## src/rtl/bus_mux_fifo_pkg.sv

```systemverilog
// -----------------------------------------------------------------------------
// bus_mux_fifo_pkg
//   Shared helpers for the multi-channel bus buffer:
//     - default parameter values
//     - chw(n): channel-index width, at least 1 bit even for a single channel
//     - rr_reset_ptr(n): arbitration pointer reset value. It points at the last
//       channel so that channel 0 wins the first arbitration after reset.
//   The beat struct {data, ch} depends on module parameters, so each module
//   declares it locally as beat_t.
// -----------------------------------------------------------------------------
package bus_mux_fifo_pkg;

  localparam int DEFAULT_WIDTH  = 8;
  localparam int DEFAULT_DEPTH  = 4;
  localparam int DEFAULT_NUM_CH = 2;

  // A single channel still needs a 1-bit tag, so the plain $clog2 result is
  // not enough here.
  function automatic int chw(input int n);
    return (n > 1) ? $clog2(n) : 1;
  endfunction

  function automatic int rr_reset_ptr(input int n);
    return n - 1;
  endfunction

endpackage

```

## src/rtl/bus_mux_fifo_ch.sv

```systemverilog
// -----------------------------------------------------------------------------
// bus_mux_fifo_ch
//   Single-channel synchronous FIFO with DEPTH entries. DEPTH must be a power
//   of two, so the read and write pointers wrap naturally. The occupancy count
//   is one bit wider than the pointers, which lets it tell full from empty.
//   Ports:
//     clk, rst   clock; synchronous active-high reset
//     push_i     write wdata_i (ignored when full)
//     pop_i      drop the head entry (ignored when empty)
//     wdata_i    write data
//     rdata_o    head entry; valid whenever empty_o is 0
//     empty_o    no entries
//     full_o     DEPTH entries
//     count_o    current occupancy, 0..DEPTH
// -----------------------------------------------------------------------------
module bus_mux_fifo_ch #(
  parameter  int WIDTH = 8,
  parameter  int DEPTH = 4,
  localparam int AW    = $clog2(DEPTH)
) (
  input  logic             clk,
  input  logic             rst,
  input  logic             push_i,
  input  logic             pop_i,
  input  logic [WIDTH-1:0] wdata_i,
  output logic [WIDTH-1:0] rdata_o,
  output logic             empty_o,
  output logic             full_o,
  output logic [AW:0]      count_o
);

  logic [WIDTH-1:0] mem_q [DEPTH];
  logic [AW-1:0]    wr_ptr_q, wr_ptr_d;
  logic [AW-1:0]    rd_ptr_q, rd_ptr_d;
  logic [AW:0]      count_q, count_d;
  logic             do_push, do_pop;

  assign empty_o = (count_q == '0);
  assign full_o  = (count_q == (AW+1)'(DEPTH));
  assign count_o = count_q;
  assign rdata_o = mem_q[rd_ptr_q];

  assign do_push = push_i & ~full_o;
  assign do_pop  = pop_i & ~empty_o;

  always_comb begin
    wr_ptr_d = wr_ptr_q;
    rd_ptr_d = rd_ptr_q;
    count_d  = count_q;
    if (do_push) wr_ptr_d = wr_ptr_q + AW'(1);
    if (do_pop)  rd_ptr_d = rd_ptr_q + AW'(1);
    // A push and a pop in the same cycle leave the occupancy unchanged.
    case ({do_push, do_pop})
      2'b10:   count_d = count_q + (AW+1)'(1);
      2'b01:   count_d = count_q - (AW+1)'(1);
      default: count_d = count_q;
    endcase
  end

  // NOTE: state registers use non-blocking assignments so every flop samples
  // the pre-edge values, independent of the order in which blocks run.
  always_ff @(posedge clk) begin
    if (rst) begin
      wr_ptr_q <= '0;
      rd_ptr_q <= '0;
      count_q  <= '0;
    end else begin
      wr_ptr_q <= wr_ptr_d;
      rd_ptr_q <= rd_ptr_d;
      count_q  <= count_d;
    end
  end

  // NOTE: the storage array is deliberately not reset. Its contents are only
  // read behind a non-zero count, and resetting the count invalidates them.
  always_ff @(posedge clk) begin
    if (do_push) mem_q[wr_ptr_q] <= wdata_i;
  end

endmodule

```

## src/rtl/bus_mux_fifo.sv

```systemverilog
// -----------------------------------------------------------------------------
// bus_mux_fifo
//   Multi-channel bus buffer. NUM_CH independent valid/ready input channels
//   each feed their own DEPTH-entry FIFO. A round-robin arbiter merges the
//   FIFOs into one registered output stream. Each output beat is tagged with
//   its source channel.
//   Ports:
//     clk, rst    clock; synchronous active-high reset
//     in_valid    per-channel beat valid                  [NUM_CH]
//     in_ready    per-channel accept (= !ch_full)         [NUM_CH]
//     in_data     channel c = in_data[c*WIDTH +: WIDTH]   [NUM_CH*WIDTH]
//     out_valid   output register holds a beat
//     out_ready   consumer accept
//     out_data    beat data                               [WIDTH]
//     out_ch      source channel of the beat              [CHW]
//     ch_full     channel FIFO holds DEPTH entries        [NUM_CH]
//   Configuration macro BUS_MUX_FIFO_BYPASS_EN:
//     When defined, a beat pushed into an empty FIFO may load the output
//     register directly at the edge it is pushed, if it wins arbitration
//     (1-cycle latency). When undefined, every beat goes through its FIFO
//     (2-cycle latency).
// -----------------------------------------------------------------------------
module bus_mux_fifo
  import bus_mux_fifo_pkg::*;
#(
  parameter  int WIDTH  = DEFAULT_WIDTH,
  parameter  int DEPTH  = DEFAULT_DEPTH,
  parameter  int NUM_CH = DEFAULT_NUM_CH,
  localparam int CHW    = chw(NUM_CH)
) (
  input  logic                    clk,
  input  logic                    rst,
  input  logic [NUM_CH-1:0]       in_valid,
  output logic [NUM_CH-1:0]       in_ready,
  input  logic [NUM_CH*WIDTH-1:0] in_data,
  output logic                    out_valid,
  input  logic                    out_ready,
  output logic [WIDTH-1:0]        out_data,
  output logic [CHW-1:0]          out_ch,
  output logic [NUM_CH-1:0]       ch_full
);

  localparam int             AW       = $clog2(DEPTH);
  localparam logic [CHW-1:0] RR_RESET = CHW'(rr_reset_ptr(NUM_CH));

  typedef struct packed {
    logic [WIDTH-1:0] data;
    logic [CHW-1:0]   ch;
  } beat_t;

  logic [NUM_CH-1:0] fifo_empty, fifo_full;
  logic [NUM_CH-1:0] fifo_push, fifo_pop;
  logic [NUM_CH-1:0] push, cand;
  logic [WIDTH-1:0]  fifo_rdata [NUM_CH];
  logic [AW:0]       fifo_count [NUM_CH];

  beat_t          out_q, out_d;
  logic           out_valid_q, out_valid_d;
  logic [CHW-1:0] rr_ptr_q, rr_ptr_d;

  logic             out_free, load;
  logic             win_found, win_bypass;
  logic [CHW-1:0]   win_ch;
  logic [WIDTH-1:0] win_data;

  // ---------------------------------------------------------------------------
  // Per-channel FIFOs
  // ---------------------------------------------------------------------------
  for (genvar c = 0; c < NUM_CH; c++) begin : g_ch
    bus_mux_fifo_ch #(
      .WIDTH (WIDTH),
      .DEPTH (DEPTH)
    ) u_fifo (
      .clk     (clk),
      .rst     (rst),
      .push_i  (fifo_push[c]),
      .pop_i   (fifo_pop[c]),
      .wdata_i (in_data[c*WIDTH +: WIDTH]),
      .rdata_o (fifo_rdata[c]),
      .empty_o (fifo_empty[c]),
      .full_o  (fifo_full[c]),
      .count_o (fifo_count[c])
    );

    assign ch_full[c] = (fifo_count[c] == (AW+1)'(DEPTH));
  end

  // in_ready depends only on registered occupancy. A full FIFO refuses a beat
  // even in a cycle where it pops, so there is no path from out_ready.
  assign in_ready = ~fifo_full;
  assign push     = in_valid & in_ready;
  assign out_free = ~out_valid_q | out_ready;

`ifdef BUS_MUX_FIFO_BYPASS_EN
  // A pushing channel with an empty FIFO competes as if its beat were queued.
  assign cand = ~fifo_empty | push;
`else
  assign cand = ~fifo_empty;
`endif

  // ---------------------------------------------------------------------------
  // Round-robin arbiter: first candidate strictly above the pointer, then wrap
  // to the lowest candidate at or below it.
  // ---------------------------------------------------------------------------
  always_comb begin
    win_found  = 1'b0;
    win_bypass = 1'b0;
    win_ch     = '0;
    win_data   = '0;
    for (int pass = 0; pass < 2; pass++) begin
      for (int c = 0; c < NUM_CH; c++) begin
        if (!win_found && cand[c] && ((pass == 0) == (c > int'(rr_ptr_q)))) begin
          win_found  = 1'b1;
          win_ch     = CHW'(c);
          // A winning candidate with an empty FIFO can only be a bypassed push.
          win_bypass = fifo_empty[c];
          win_data   = fifo_empty[c] ? in_data[c*WIDTH +: WIDTH] : fifo_rdata[c];
        end
      end
    end
  end

  assign load = out_free & win_found;

  always_comb begin
    fifo_push = '0;
    fifo_pop  = '0;
    for (int c = 0; c < NUM_CH; c++) begin
      fifo_pop[c]  = load & ~win_bypass & (win_ch == CHW'(c));
      // A bypassed beat goes straight to the output register, so the FIFO is
      // not written.
      fifo_push[c] = push[c] & ~(load & win_bypass & (win_ch == CHW'(c)));
    end
  end

  // ---------------------------------------------------------------------------
  // Output register and arbitration pointer
  // ---------------------------------------------------------------------------
  always_comb begin
    out_valid_d = load | (out_valid_q & ~out_ready);
    out_d       = out_q;
    rr_ptr_d    = rr_ptr_q;
    if (load) begin
      out_d.data = win_data;
      out_d.ch   = win_ch;
      rr_ptr_d   = win_ch;
    end
  end

  always_ff @(posedge clk) begin
    if (rst) begin
      out_valid_q <= 1'b0;
      out_q       <= '0;
      rr_ptr_q    <= RR_RESET;
    end else begin
      out_valid_q <= out_valid_d;
      out_q       <= out_d;
      rr_ptr_q    <= rr_ptr_d;
    end
  end

  assign out_valid = out_valid_q;
  assign out_data  = out_q.data;
  assign out_ch    = out_q.ch;

endmodule

```

## config.mk

```make
export PLATFORM = ihp-sg13g2
export DESIGN_NAME = bus_mux_fifo
export DESIGN_NICKNAME = d
export VERILOG_FILES = /design/src/rtl/bus_mux_fifo_pkg.sv /design/src/rtl/bus_mux_fifo_ch.sv /design/src/rtl/bus_mux_fifo.sv
export SDC_FILE = /design/constraint.sdc
export NUM_CORES = 1
export LEC_CHECK = 0
export BUFFER_PORTS_ARGS = -buffer_cell sg13g2_buf_4
export CAP_MARGIN = 20
export CORE_ASPECT_RATIO = 0.9
export CORE_MARGIN = 20
export CORE_UTILIZATION = 53
export CTS_CLUSTER_DIAMETER = 30
export CTS_CLUSTER_SIZE = 4
export DETAILED_ROUTE_END_ITERATION = 7
export PLACE_DENSITY = 0.77
export SLEW_MARGIN = 0
export SYNTH_ARGS = -nofsm -noshare
export SYNTH_HDL_FRONTEND = slang
export SYNTH_SLANG_ARGS = --single-unit
```

## constraint.sdc

```tcl
create_clock -name clk -period 1.1 [get_ports clk]
set_input_delay 0.22 -clock clk [delete_from_list [all_inputs] [get_ports clk]]
set_output_delay 0.22 -clock clk [all_outputs]
set_load 0.05 [all_outputs]
```

; ---- Word level (Yosys, flattened, before mapping)
; Memory sizes are Yosys's and may differ from the RTL's. A register that Yosys moved wholly into a read port is not among the register bits.
; Cells that the tools add are included.
[word_totals]
wordCells = 90
ff_bits = 25
memories = 2
in_bits = 21
ramBits = 64
[memory_table]
columns = name, depth, width, rd, rd_ports_with_merged_regs, write_ports, line_no
row1 = g_ch[0].u_fifo.mem_q, 4, 8, 1, 1, 1, bus_mux_fifo_ch.sv:32  ; logic [WIDTH-1:0] mem_q [DEPTH];
row2 = g_ch[1].u_fifo.mem_q, 4, 8, 1, 1, 1, bus_mux_fifo_ch.sv:32
[classes]
mux = 23
addsub = 8
bitwise_logic = 30
reduce_logical = 10
n_eq_ne = 6
order_cmp = 1
[op_table]
columns = operator, count
row1 = $mux W8, 5
row2 = $and A1 B1 Y1, 14
row3 = $mux W1, 12
row4 = $pmux W3 S2, 2
row5 = $not A1 Y1, 11
row6 = $add A2 B1 Y2 const B, 4
row7 = $mux W2, 4
row8 = $add A3 B1 Y3 const B, 2
row9 = $eq A3 B3 Y1 const B, 2
row10 = $logic_not A3 Y1, 2
row11 = $sub A3 B1 Y3 const B, 2
row12 = $eq A2 B1 Y1 const B, 2
row13 = $eq A2 B2 Y1 const B, 2
row14 = $logic_and A1 B1 Y1, 4
row15 = $not A2 Y2, 2
row16 = $reduce_bool A2 Y1, 2
row17 = $and A2 B2 Y2, 1
row18 = $logic_not A1 Y1, 2
row19 = $or A1 B1 Y1, 2
row20 = $gt A1 B1 Y1 const A, 1

; ---- Longest topological paths before layout
; Gate-level depths: netlist of run 1.
[depth]
word_depth = 19
ltp_mapped = 7

; ---- Hierarchy
; Synthesis of run 1 repeated with hierarchy kept, for this count alone.
[hier_totals]
cells_unflattened = 348
hier_area_um2 = 8170.2
[by_module_without_submodules]
columns = mod, area_per_inst_um2, n_inst, cells_each
row1 = bus_mux_fifo_ch, 3423.8, 2, 132
row2 = bus_mux_fifo, 1322.7, 1, 84

; ---- Worst setup path after synthesis of run 1
; No wires, ideal clock.
[synth_timing]
path_type = reg-to-reg
startpoint = reg g_ch[1].u_fifo.count_q[0]
endpoint = mem g_ch[1].u_fifo.mem_q[0][0]
n_path_buf = 0
synth_period_minus_slack_ns = 1.241
arrival_time_ns = 1.119
required_ns = 0.978
stages_incl_launch_ff = 6
setup_slack_ns = -0.141
cell_sequence = dfrbpq_1 > nor2_1 > nand2_1 > inv_2 > nor4_2 > mux2_1
[synth_between]
elab_cells_between_ends = 28
[synth_lines]
columns = item, line_no
row1 = from (decl), bus_mux_fifo_ch.sv:35  ; logic [AW:0] count_q, count_d;
row2 = from (signal assigned), bus_mux_fifo_ch.sv:70  ; count_q <= count_d;
row3 = $eq A3 B3 Y1, bus_mux_fifo_ch.sv:39  ; assign full_o = (count_q == (AW+1)'(DEPTH));
row4 = $not A2 Y2, bus_mux_fifo.sv:90  ; assign in_ready = ~fifo_full;
row5 = net in_ready[1], bus_mux_fifo.sv:34  ; output logic [NUM_CH-1:0] in_ready,
row6 = $and A2 B2 Y2, bus_mux_fifo.sv:91  ; assign push = in_valid & in_ready;
row7 = $and A1 B1 Y1, bus_mux_fifo.sv:132  ; fifo_push[c] = push[c] & ~(load & win_bypass & (win_ch == CHW'(c)));
row8 = $and A1 B1 Y1, bus_mux_fifo_ch.sv:43  ; assign do_push = push_i & ~full_o;
row9 = $mux W1, bus_mux_fifo_ch.sv:77  ; if (do_push) mem_q[wr_ptr_q] <= wdata_i;
row10 = $mux W1 (implied by the code), bus_mux_fifo_ch.sv:77
row11 = to (decl), bus_mux_fifo_ch.sv:32
; The timed path passes the listed nets, and every way through them passes these cells.

; ---- Worst setup path in the final report of run 1
[layout_timing]
startpoint = reg g_ch[1].u_fifo.count_q[2]
endpoint = reg g_ch[0].u_fifo.count_q[2]
[layout_between]
elab_chain_cells = 19
elab_cells_between_ends = 31
[layout_lines]
columns = item, line_no
row1 = $logic_not A3 Y1 *, bus_mux_fifo_ch.sv:38  ; assign empty_o = (count_q == '0);
row2 = $not A2 Y2, bus_mux_fifo.sv:98  ; assign cand = ~fifo_empty;
row3 = $logic_and A1 B1 Y1, bus_mux_fifo.sv:112  ; if (!win_found && cand[c] && ((pass == 0) == (c > int'(rr_ptr_q)))) begin
row4 = $mux W1, bus_mux_fifo.sv:112
row5 = $logic_not A1 Y1, bus_mux_fifo.sv:112
row6 = $logic_and A1 B1 Y1, bus_mux_fifo.sv:112
row7 = $mux W1, bus_mux_fifo.sv:112
row8 = $logic_not A1 Y1, bus_mux_fifo.sv:112
row9 = $logic_and A1 B1 Y1 (2 in a row), bus_mux_fifo.sv:112
row10 = $mux W1, bus_mux_fifo.sv:112
row11 = $and A1 B1 Y1, bus_mux_fifo.sv:123  ; assign load = out_free & win_found;
row12 = $and A1 B1 Y1 (2 in a row), bus_mux_fifo.sv:132
row13 = $not A1 Y1, bus_mux_fifo.sv:132
row14 = $and A1 B1 Y1, bus_mux_fifo.sv:132
row15 = $and A1 B1 Y1, bus_mux_fifo_ch.sv:43
row16 = $eq A2 B1 Y1 or $eq A2 B2 Y1 (tied branches), bus_mux_fifo_ch.sv:53  ; case ({do_push, do_pop})
row17 = $pmux W3 S2 or $reduce_bool A2 Y1 (tied branches), -
row18 = to (signal assigned), bus_mux_fifo_ch.sv:70
row19 = to (decl), bus_mux_fifo_ch.sv:35
; Every way passes the cells marked *; elsewhere a longest branch is shown, timed or not.
; A chain may end at the register's enable or synchronous reset.

==> results.json, run 1 <==
{
  "fill_cells": 594,
  "cts_made_buffers": 17,
  "cts.clk_slew.worst_paths_ns": 0.04,
  "die_w_um": 167,
  "cp-endpoint": "g_ch[0].u_fifo.count_o[2]",
  "syn_inst": 313,
  "worst_hold_path_type": "primary input to register",
  "cp.required_ns": 1.32,
  "end_kind": "register",
  "cts-root-buf": "buf_4",
  "clkPwrFrac_pct": 15.9,
  "finalMaxSlewViolations": 0,
  "power_frac_seq_pct": 54.6,
  "multi_input_area_um2": 2920,
  "drive_above_1_share_pct": 19.9,
  "pwr-share-comb_pct": 29.5,
  "p_leak_nw": 327,
  "timing_hold_violations_final": 0,
  "synthXorXnorAreaFrac_pct": 2.26,
  "io_buffers": 34,
  "insertion_delay_ns": 0.34,
  "path_max_fanout": 5,
  "antenna_found_initial": 0,
  "fmax_ghz": 0.872,
  "post_cts_hold_buffer_count": 0,
  "layout_commonest_cell": "tiehi",
  "syn_area_um2": 7700,
  "yosysSeqAreaShare_pct": 59.2,
  "top_usage_layer": "Metal2",
  "synthMuxAreaShare_pct": 24.0,
  "grt_overflow": 0,
  "cts_max_level": 4,
  "antenna_cells": 0,
  "ir_drop_uv": 37700,
  "status": "complete, but fails checks",
  "die_y_um": 154,
  "synth_simple_gate_area_share_pct": 6.51,
  "cp.arrival_ns": 1.36,
  "drt_iter0_markers": 151,
  "startpoint_type": "register",
  "fin_cells": 502,
  "relSlewSlack_pct": 89.4,
  "rows": 29,
  "cts_tree": "done",
  "fin_nets": 510,
  "r2r_end": "g_ch[0].u_fifo.count_o[2]",
  "drv_cap": 0,
  "grt_max_degree": 17,
  "cellPowerDensity_nw_per_um2": 1320,
  "detail_route.wl_per_cell_um": 24.4,
  "grt_use_metal3_pct": 10.6,
  "p_sw_share_pct": 23.2,
  "final_area_um2": 9880,
  "synth_comb_area_leader": "multiplexers",
  "use_metal2_pct": 16.5,
  "synth_cell_types": 27,
  "viasPerCell": 5.47,
  "r2r_slack_ns": -0.05,
  "drv_fanout": 1,
  "nWellTaps": 0,
  "grt_pass1_wl_um": 19200,
  "wirelength_um": 12300,
  "worstSetupPathType": "register to register",
  "grt_pass1_vias": 2953,
  "area_delta_synth_final_pct": 28.3,
  "synth-compound-area-share_pct": 4.67,
  "violations": "fanout limit, setup timing",
  "period_share_pct": 104,
  "cts.sinks": 93,
  "fin_ws_ns": -0.0474,
  "die-area_um2": 25800,
  "layout_common_cells": "tiehi, dfrbpq_1, mux2_1",
  "ant_nets": 0,
  "synth_ff_type": "dfrbpq_1",
  "startpoint": "g_ch[1].u_fifo.count_o[2]",
  "routabilityCongestion": 0.477,
  "dp_hpwl_um": 8880,
  "drc": 0,
  "synth.avg_cell_area_um2": 24.6,
  "grt_util_all_layers_pct": 6.60,
  "place_inst": 453,
  "p_switching_mw": 3.02,
  "worst_pin_slew_ns": 0.265,
  "reg2reg_depth": 6,
  "coreArea_um2": 13900,
  "clockBufferDepth": 2,
  "p_int_mw": 10.0,
  "yosys_warnings": 1,
  "placed_cell_area_um2": 9090,
  "ios": 35,
  "num_vias": 2748,
  "fin_crit_ns": 1.15,
  "register_area_um2": 4570,
  "initial_utilization_pct": 55.4,
  "finClkSkew_ns": 0.00310,
  "use_metal4_pct": 0,
  "ys_seq_elements": 93,
  "rsz0062_at_grt": "true",
  "dr.pass1.iters": 4,
  "timing.rr.start": "g_ch[1].u_fifo.count_o[2]",
  "setup_viol": 6
}
[flip-flops by register name (all words and copies together), names as in the netlist, named ones only]
| register | flops |
|---|---|
| out_valid | 1 |
| out_data | 8 |
| out_ch | 1 |
| g_ch.u_fifo.rd_ptr_q | 4 |
| g_ch.u_fifo.count_o | 6 |
| rr_ptr_q | 1 |
| g_ch.u_fifo.wr_ptr_q | 4 |
| g_ch.u_fifo.mem_q | 64 |
[synth_stat cells (all sizes together), types with 2 or more instances]
cell,instances,area share (%)
xor2,4,0.75
o21ai,11,1.3
nand2,12,1.1
nor2,19,1.8
xnor2,8,1.5
inv,14,1.0
or2,2,0.24
nand3b,2,0.33
mux2,68,16
mux4,16,7.9
a22oi,2,0.28
a21oi,10,1.4
dfrbpq,93,59
nor2b,3,0.35
a221oi,9,1.7
nor3,3,0.35
buf,20,2.3
or3,2,0.33
nand2b,7,0.83
nor4,2,0.57
nand3,4,0.47
[power by group through the flow]
stage / Sequential (mW) / Combinational (mW) / Clock (mW)
2_1_floorplan: 7.16 / 2.37 / 0
3_3_place_gp: 7.11 / 3.38 / 0
3_5_place_dp: 7.16 / 3.46 / 0
4_1_cts: 7.13 / 3.63 / 2.11
5_1_grt: 7.23 / 4.14 / 2.25
6_report: 7.12 / 3.85 / 2.08
[worst max-delay path, cell delays in order (launching register included)]
cell      delay (ns)
dfrbpq_2        0.20
or3_1           0.16
a221oi_1        0.15
buf_4           0.15
mux2_1          0.18
xor2_1          0.12
nor2_1          0.06
[cell type report]
type | count | share of cell area (%)
flip-flops and latches | 93 | 46.2
multi-input cells | 185 | 29.5
repair buffers | 85 | 11.6
tie cells | 93 | 6.83
clock buffers | 29 | 4.85
inverters | 14 | 0.808
clock inverters | 3 | 0.165
[stage by stage]
stage | hold slack, ns | setup slack [ns] | utilization [%] | total power, mW | TNS [ns]
2_1_floorplan | 0.299 | -0.00940 | - | 9.53 | -0.0752
3_3_place_gp | 0.303 | 0.0381 | 65.4 | 10.5 | 0
3_5_place_dp | 0.304 | -0.00169 | 65.4 | 10.6 | -0.00169
4_1_cts | 0.0462 | -0.0177 | 70.0 | 12.9 | -0.0244
5_1_grt | 0.0366 | -0.0909 | 71.1 | 13.6 | -1.76
6_report | 0.0560 | -0.0474 | 71.1 | 13.0 | -0.114
[metal layers]
metal	part of all wire [%]	wire, um
Metal4	1.9	238
Metal2	54	6660
Metal3	44	5380
Metal5	0	0
[worst min path at each step]
stage                          startpoint                    endpoint  slack, ns  cells after the start
6_report                              rst                 out_data[5]       0.06                      2
3_5_place_dp                  out_data[6]                 out_data[6]       0.30                      2
5_1_grt                               rst                 out_data[5]       0.04                      2
4_1_cts                               rst                 out_data[5]       0.05                      2
2_1_floorplan  g_ch[0].u_fifo.mem_q[0][0]  g_ch[0].u_fifo.mem_q[0][0]       0.30                      1
3_3_place_gp                  out_data[6]                 out_data[6]       0.30                      2
[cell families (layout without fill, tap and decap cells)]
family | after synthesis | in the layout
other cells | 1 | 93
mux | 84 | 84
simple gates | 57 | 57
compound gates | 32 | 32
buf+inv | 34 | 131
flops | 93 | 93
xor+xnor | 12 | 12
[repair_timing]
item | in CTS | in global routing
gates resized for setup | 16 | 16
setup buffers | 6 | 11
endpoints found under the setup margin | 12 | 43
pin swaps | 5 | 17
Power figures use the tool's default switching activity.
==> run 2, diff against run 1 <==
BUFFER_PORTS_ARGS = default   (was -buffer_cell sg13g2_buf_4)
CORE_UTILIZATION = 55   (was 53)
DONT_BUFFER_PORTS = 1   (was default)
PLACE_DENSITY = 0.76   (was 0.77)
==> results.json, run 2 (synthesis gave the netlist of run 1 again) <==
{
  "detail_route.wl_per_cell_um": 25.8,
  "path_cells": "or3_1 > a221oi_1 > buf_2 > nor2b_1 > a22oi_1 > mux2_1",
  "dp_hpwl_um": 8530,
  "fin_nets": 508,
  "fill_cells": 504,
  "layout_common_cells": "tiehi, dfrbpq_1, mux2_1",
  "crit_family": "compound AO/OA/AOI/OAI gates",
  "antenna_found_initial": 0,
  "rsz0062_at_grt": "true",
  "crit_path_max_incr_delay_ns": 0.20,
  "nWellTaps": 0,
  "power.total_mw": 13.0,
  "ios": 35,
  "drv_fanout": 1,
  "insertion_delay_ns": 0.33,
  "finClkSkew_ns": 0.00393,
  "cp.arrival_ns": 1.39,
  "placed_cell_area_um2": 8660,
  "initial_utilization_pct": 58.5,
  "grt_pass1_vias": 2827,
  "grt_util_all_layers_pct": 6.68,
  "cts.sinks": 93,
  "num_vias": 2731,
  "grt_pass1_wl_um": 18900,
  "final_area_um2": 9900,
  "crit_slowest_cell": "mux2_1",
  "startpoint_type": "register",
  "viasPerCell": 5.46,
  "layout_commonest_cell": "tiehi",
  "drt_iter0_markers": 99,
  "setup_viol": 25,
  "fin_cells": 500,
  "grt_overflow": 0,
  "worst_hold_path_type": "primary input to register",
  "relSlewSlack_pct": 89.2,
  "drv_cap": 0,
  "drc": 0,
  "timing_hold_violations_final": 0,
  "ant_nets": 0,
  "fmax_ghz": 0.851,
  "clockBufferDepth": 2,
  "fin_ws_ns": -0.0750,
  "place_inst": 427,
  "cellPowerDensity_nw_per_um2": 1320,
  "path_max_fanout": 4,
  "finalMaxSlewViolations": 0,
  "die_w_um": 165,
  "crit_buf_inv": 1,
  "worst_pin_slew_ns": 0.271,
  "dr.pass1.iters": 4,
  "period_share_pct": 107,
  "largest_reg_flops": 64,
  "io_buffers": 0,
  "worstSetupPathType": "register to register",
  "p_leak_nw": 285,
  "drive_above_1_share_pct": 15.6,
  "cp.required_ns": 1.31,
  "end_kind": "register",
  "rows": 28,
  "wl_metal2_um": 7040,
  "fin_crit_ns": 1.18,
  "die-area_um2": 25100,
  "antenna_cells": 0,
  "wirelength_um": 12900,
  "cts_made_buffers": 17,
  "grt_max_degree": 25,
  "routabilityCongestion": 0.474,
  "top_register": "g_ch.u_fifo.mem_q",
  "cts.clk_slew.worst_paths_ns": 0.04,
  "metal4_length_um": 138,
  "violations": "fanout limit, setup timing",
  "metal3_length_um": 5710,
  "cts-root-buf": "buf_4",
  "timing.setup.tns_ns": -0.422,
  "die_y_um": 152,
  "cts_tree": "done",
  "ir_drop_uv": 33900,
  "coreArea_um2": 13200,
  "cts_max_level": 4,
  "status": "complete, but fails checks",
  "area_delta_synth_final_pct": 28.6
}
-- run 2: final cells by class --
class | count | area, um^2 | share of cell area [%]
Tie cell | 93 | 675 | 6.82
Clock inverter | 3 | 16.3 | 0.165
Sequential cell | 93 | 4570 | 46.1
Timing Repair Buffer | 83 | 1140 | 11.6
Inverter | 14 | 79.8 | 0.807
Clock buffer | 29 | 479 | 4.84
Multi-Input combinational cell | 185 | 2940 | 29.7
-- run 2: worst paths after layout --
check                       startpoint                          to  slack (ns)  cells after the start
max          g_ch[0].u_fifo.count_o[0]   g_ch[1].u_fifo.count_o[1]       -0.08                      6
min                         in_data[4]  g_ch[0].u_fifo.mem_q[1][4]        0.02                      1
max reg2reg  g_ch[0].u_fifo.count_o[0]   g_ch[1].u_fifo.count_o[1]       -0.08                      6
min reg2reg                out_data[0]                 out_data[0]        0.31                      2
-- run 2: per-layer routing --
| layer | global-route usage, % | part of all wire (%) | vias to the layer above |
|---|---|---|---|
| Metal1 | - | - | 1481 |
| Metal2 | 16.2 | 55 | 1222 |
| Metal3 | 11.0 | 44 | 28 |
| Metal4 | 0 | 1.1 | 0 |
| Metal5 | 0 | 0 | - |
-- run 2: repair_timing --
action | 4_1_cts | 5_1_grt
resized for setup | 20 | 29
hold endpoints to repair | 29 | 36
endpoints found under the setup margin | 15 | 63
setup buffers | 9 | 11
hold buffers | 4 | 16
pin swaps | 4 | 20
-- run 2: worst register-to-register path, stage delays in order, from the launching register on --
cell and delay (ns):
dfrbpq_2 0.19, or3_1 0.18, a221oi_1 0.17, buf_2 0.15
nor2b_1 0.05, a22oi_1 0.12, mux2_1 0.20
-- run 2: power breakdown --
| group | total (mW) | switching (mW) | internal [mW] |
|---|---|---|---|
| sequential | 7.11 | 0.567 | 6.54 |
| combinational | 3.81 | 1.61 | 2.20 |
| clock | 2.11 | 0.880 | 1.23 |
| total | 13.0 | 3.06 | 9.97 |
-- run 2: per-stage QoR --
stage	setup slack, ns	utilization [%]	hold slack [ns]
2_1_floorplan	-0.00940	-	0.299
3_3_place_gp	0.0208	65.8	0.286
3_5_place_dp	-0.0174	65.8	0.289
4_1_cts	-0.0436	71.3	0.00145
5_1_grt	-0.121	75.2	-0.00672
6_report	-0.0750	75.2	0.0151
==> run 3, diff against run 2 <==
CORE_UTILIZATION = 50   (was 55)
PLACE_DENSITY = 0.7   (was 0.76)
==> results.json, run 3 (synthesis gave the netlist of run 1 again) <==
{
  "layout_commonest_cell": "tiehi",
  "fin_cells": 508,
  "place_inst": 426,
  "drc": 0,
  "crit_buf_inv": 3,
  "drv_fanout": 1,
  "worstSetupPathType": "register to output port",
  "cp.required_ns": 0.88,
  "final_area_um2": 10000,
  "die_y_um": 158,
  "grt_util_all_layers_pct": 6.56,
  "die-area_um2": 26900,
  "fin_ws_ns": -0.0377,
  "crit_family": "flip-flops",
  "area_delta_synth_final_pct": 30.4,
  "die_w_um": 171,
  "clockBufferDepth": 2,
  "ios": 35,
  "metal4_length_um": 82,
  "worst_pin_slew_ns": 0.269,
  "io_buffers": 0,
  "fin_crit_ns": 1.14,
  "crit_path_max_incr_delay_ns": 0.20,
  "initial_utilization_pct": 52.0,
  "placed_cell_area_um2": 8670,
  "drv_cap": 0,
  "dp_hpwl_um": 8640,
  "nWellTaps": 0,
  "relSlewSlack_pct": 89.3,
  "cts_max_level": 4,
  "end_kind": "output port",
  "layout_common_cells": "tiehi, dfrbpq_1, mux2_1",
  "detail_route.wl_per_cell_um": 25.2,
  "top_usage_layer": "Metal2",
  "largest_reg_flops": 64,
  "wirelength_um": 12800,
  "dr.pass1.iters": 6,
  "grt_pass1_vias": 2853,
  "cts.sinks": 93,
  "drt_iter0_markers": 99,
  "cellPowerDensity_nw_per_um2": 1290,
  "fin_nets": 517,
  "antenna_found_initial": 0,
  "rows": 30,
  "path_max_fanout": 3,
  "grt_use_metal3_pct": 11.0,
  "setup_viol": 5,
  "p_leak_nw": 373,
  "cts-root-buf": "buf_4",
  "ant_nets": 0,
  "num_vias": 2729,
  "ir_drop_uv": 11500,
  "timing_hold_violations_final": 0,
  "grt_pass1_wl_um": 19300,
  "cts_made_buffers": 17,
  "rsz0062_at_grt": "true",
  "antenna_cells": 0,
  "use_metal2_pct": 15.9,
  "finalMaxSlewViolations": 0,
  "path_common_cell": "buf_8",
  "wl_metal2_um": 6870,
  "use_metal4_pct": 0,
  "routabilityCongestion": 0.492,
  "insertion_delay_ns": 0.34,
  "viasPerCell": 5.37,
  "fmax_ghz": 0.879,
  "metal3_length_um": 5820,
  "whs_ns": 0.0181,
  "top_register": "g_ch.u_fifo.mem_q",
  "startpoint_type": "register",
  "drive_above_1_share_pct": 13.4,
  "path_cells": "buf_8 > nor2_2 > and2_2 > inv_2 > buf_8",
  "cts_tree": "done",
  "status": "complete, but fails checks",
  "fill_cells": 671,
  "power.total_mw": 13.0,
  "violations": "fanout limit, setup timing",
  "cp.arrival_ns": 0.92,
  "grt_overflow": 0,
  "finClkSkew_ns": 0.00642,
  "coreArea_um2": 14800,
  "worst_hold_path_type": "primary input to register",
  "crit_slowest_cell": "dfrbpq_2",
  "cts.clk_slew.worst_paths_ns": 0.04,
  "period_share_pct": 103,
  "grt_max_degree": 25,
  "timing.setup.tns_ns": -0.129
}
[run 3: cell type report]
class | instances | area [um^2] | share of cell area, %
Clock inverter | 3 | 16.3 | 0.163
Tie cell | 93 | 675 | 6.73
Sequential cell | 93 | 4570 | 45.5
Inverter | 14 | 83.5 | 0.832
Clock buffer | 28 | 472 | 4.70
Multi-Input combinational cell | 185 | 2910 | 29.0
Timing Repair Buffer | 92 | 1310 | 13.0
[run 3: timing repair]
action                                 in CTS  in global routing
hold buffers                               17                 16
gates resized for setup                    16                 21
pin swaps                                   2                 19
setup buffers                               7                  8
endpoints found under the hold margin      47                 37
setup endpoints to repair                   7                 31
[run 3: metal layers]
layer	up-vias	part of all wire, %
Metal1	1490	-
Metal2	1222	54
Metal3	17	46
Metal4	0	0.64
Metal5	-	0
[run 3: worst paths after layout]
check,start,to,slack [ns],cells past startpoint
worst max register to register,g_ch[0].u_fifo.count_o[0],g_ch[1].u_fifo.count_o[2],-0.04,6
worst min register to register,out_data[0],out_data[0],0.31,2
worst max-delay path,g_ch[0].u_fifo.count_o[0],in_ready[0],-0.04,5
worst min-delay path,in_data[5],g_ch[0].u_fifo.mem_q[2][5],0.02,1
[run 3: report_power, final]
part,switching (mW),internal [mW]
clock,0.863,1.22
combinational,1.58,2.18
sequential,0.580,6.55
[run 3: per-stage QoR]
step | utilization [%] | setup slack, ns
floorplan | - | -0.00940
global placement | 58.5 | 0.0234
detailed placement | 58.5 | -0.00762
CTS | 64.7 | -0.0546
global route | 67.8 | -0.107
finish | 67.8 | -0.0377
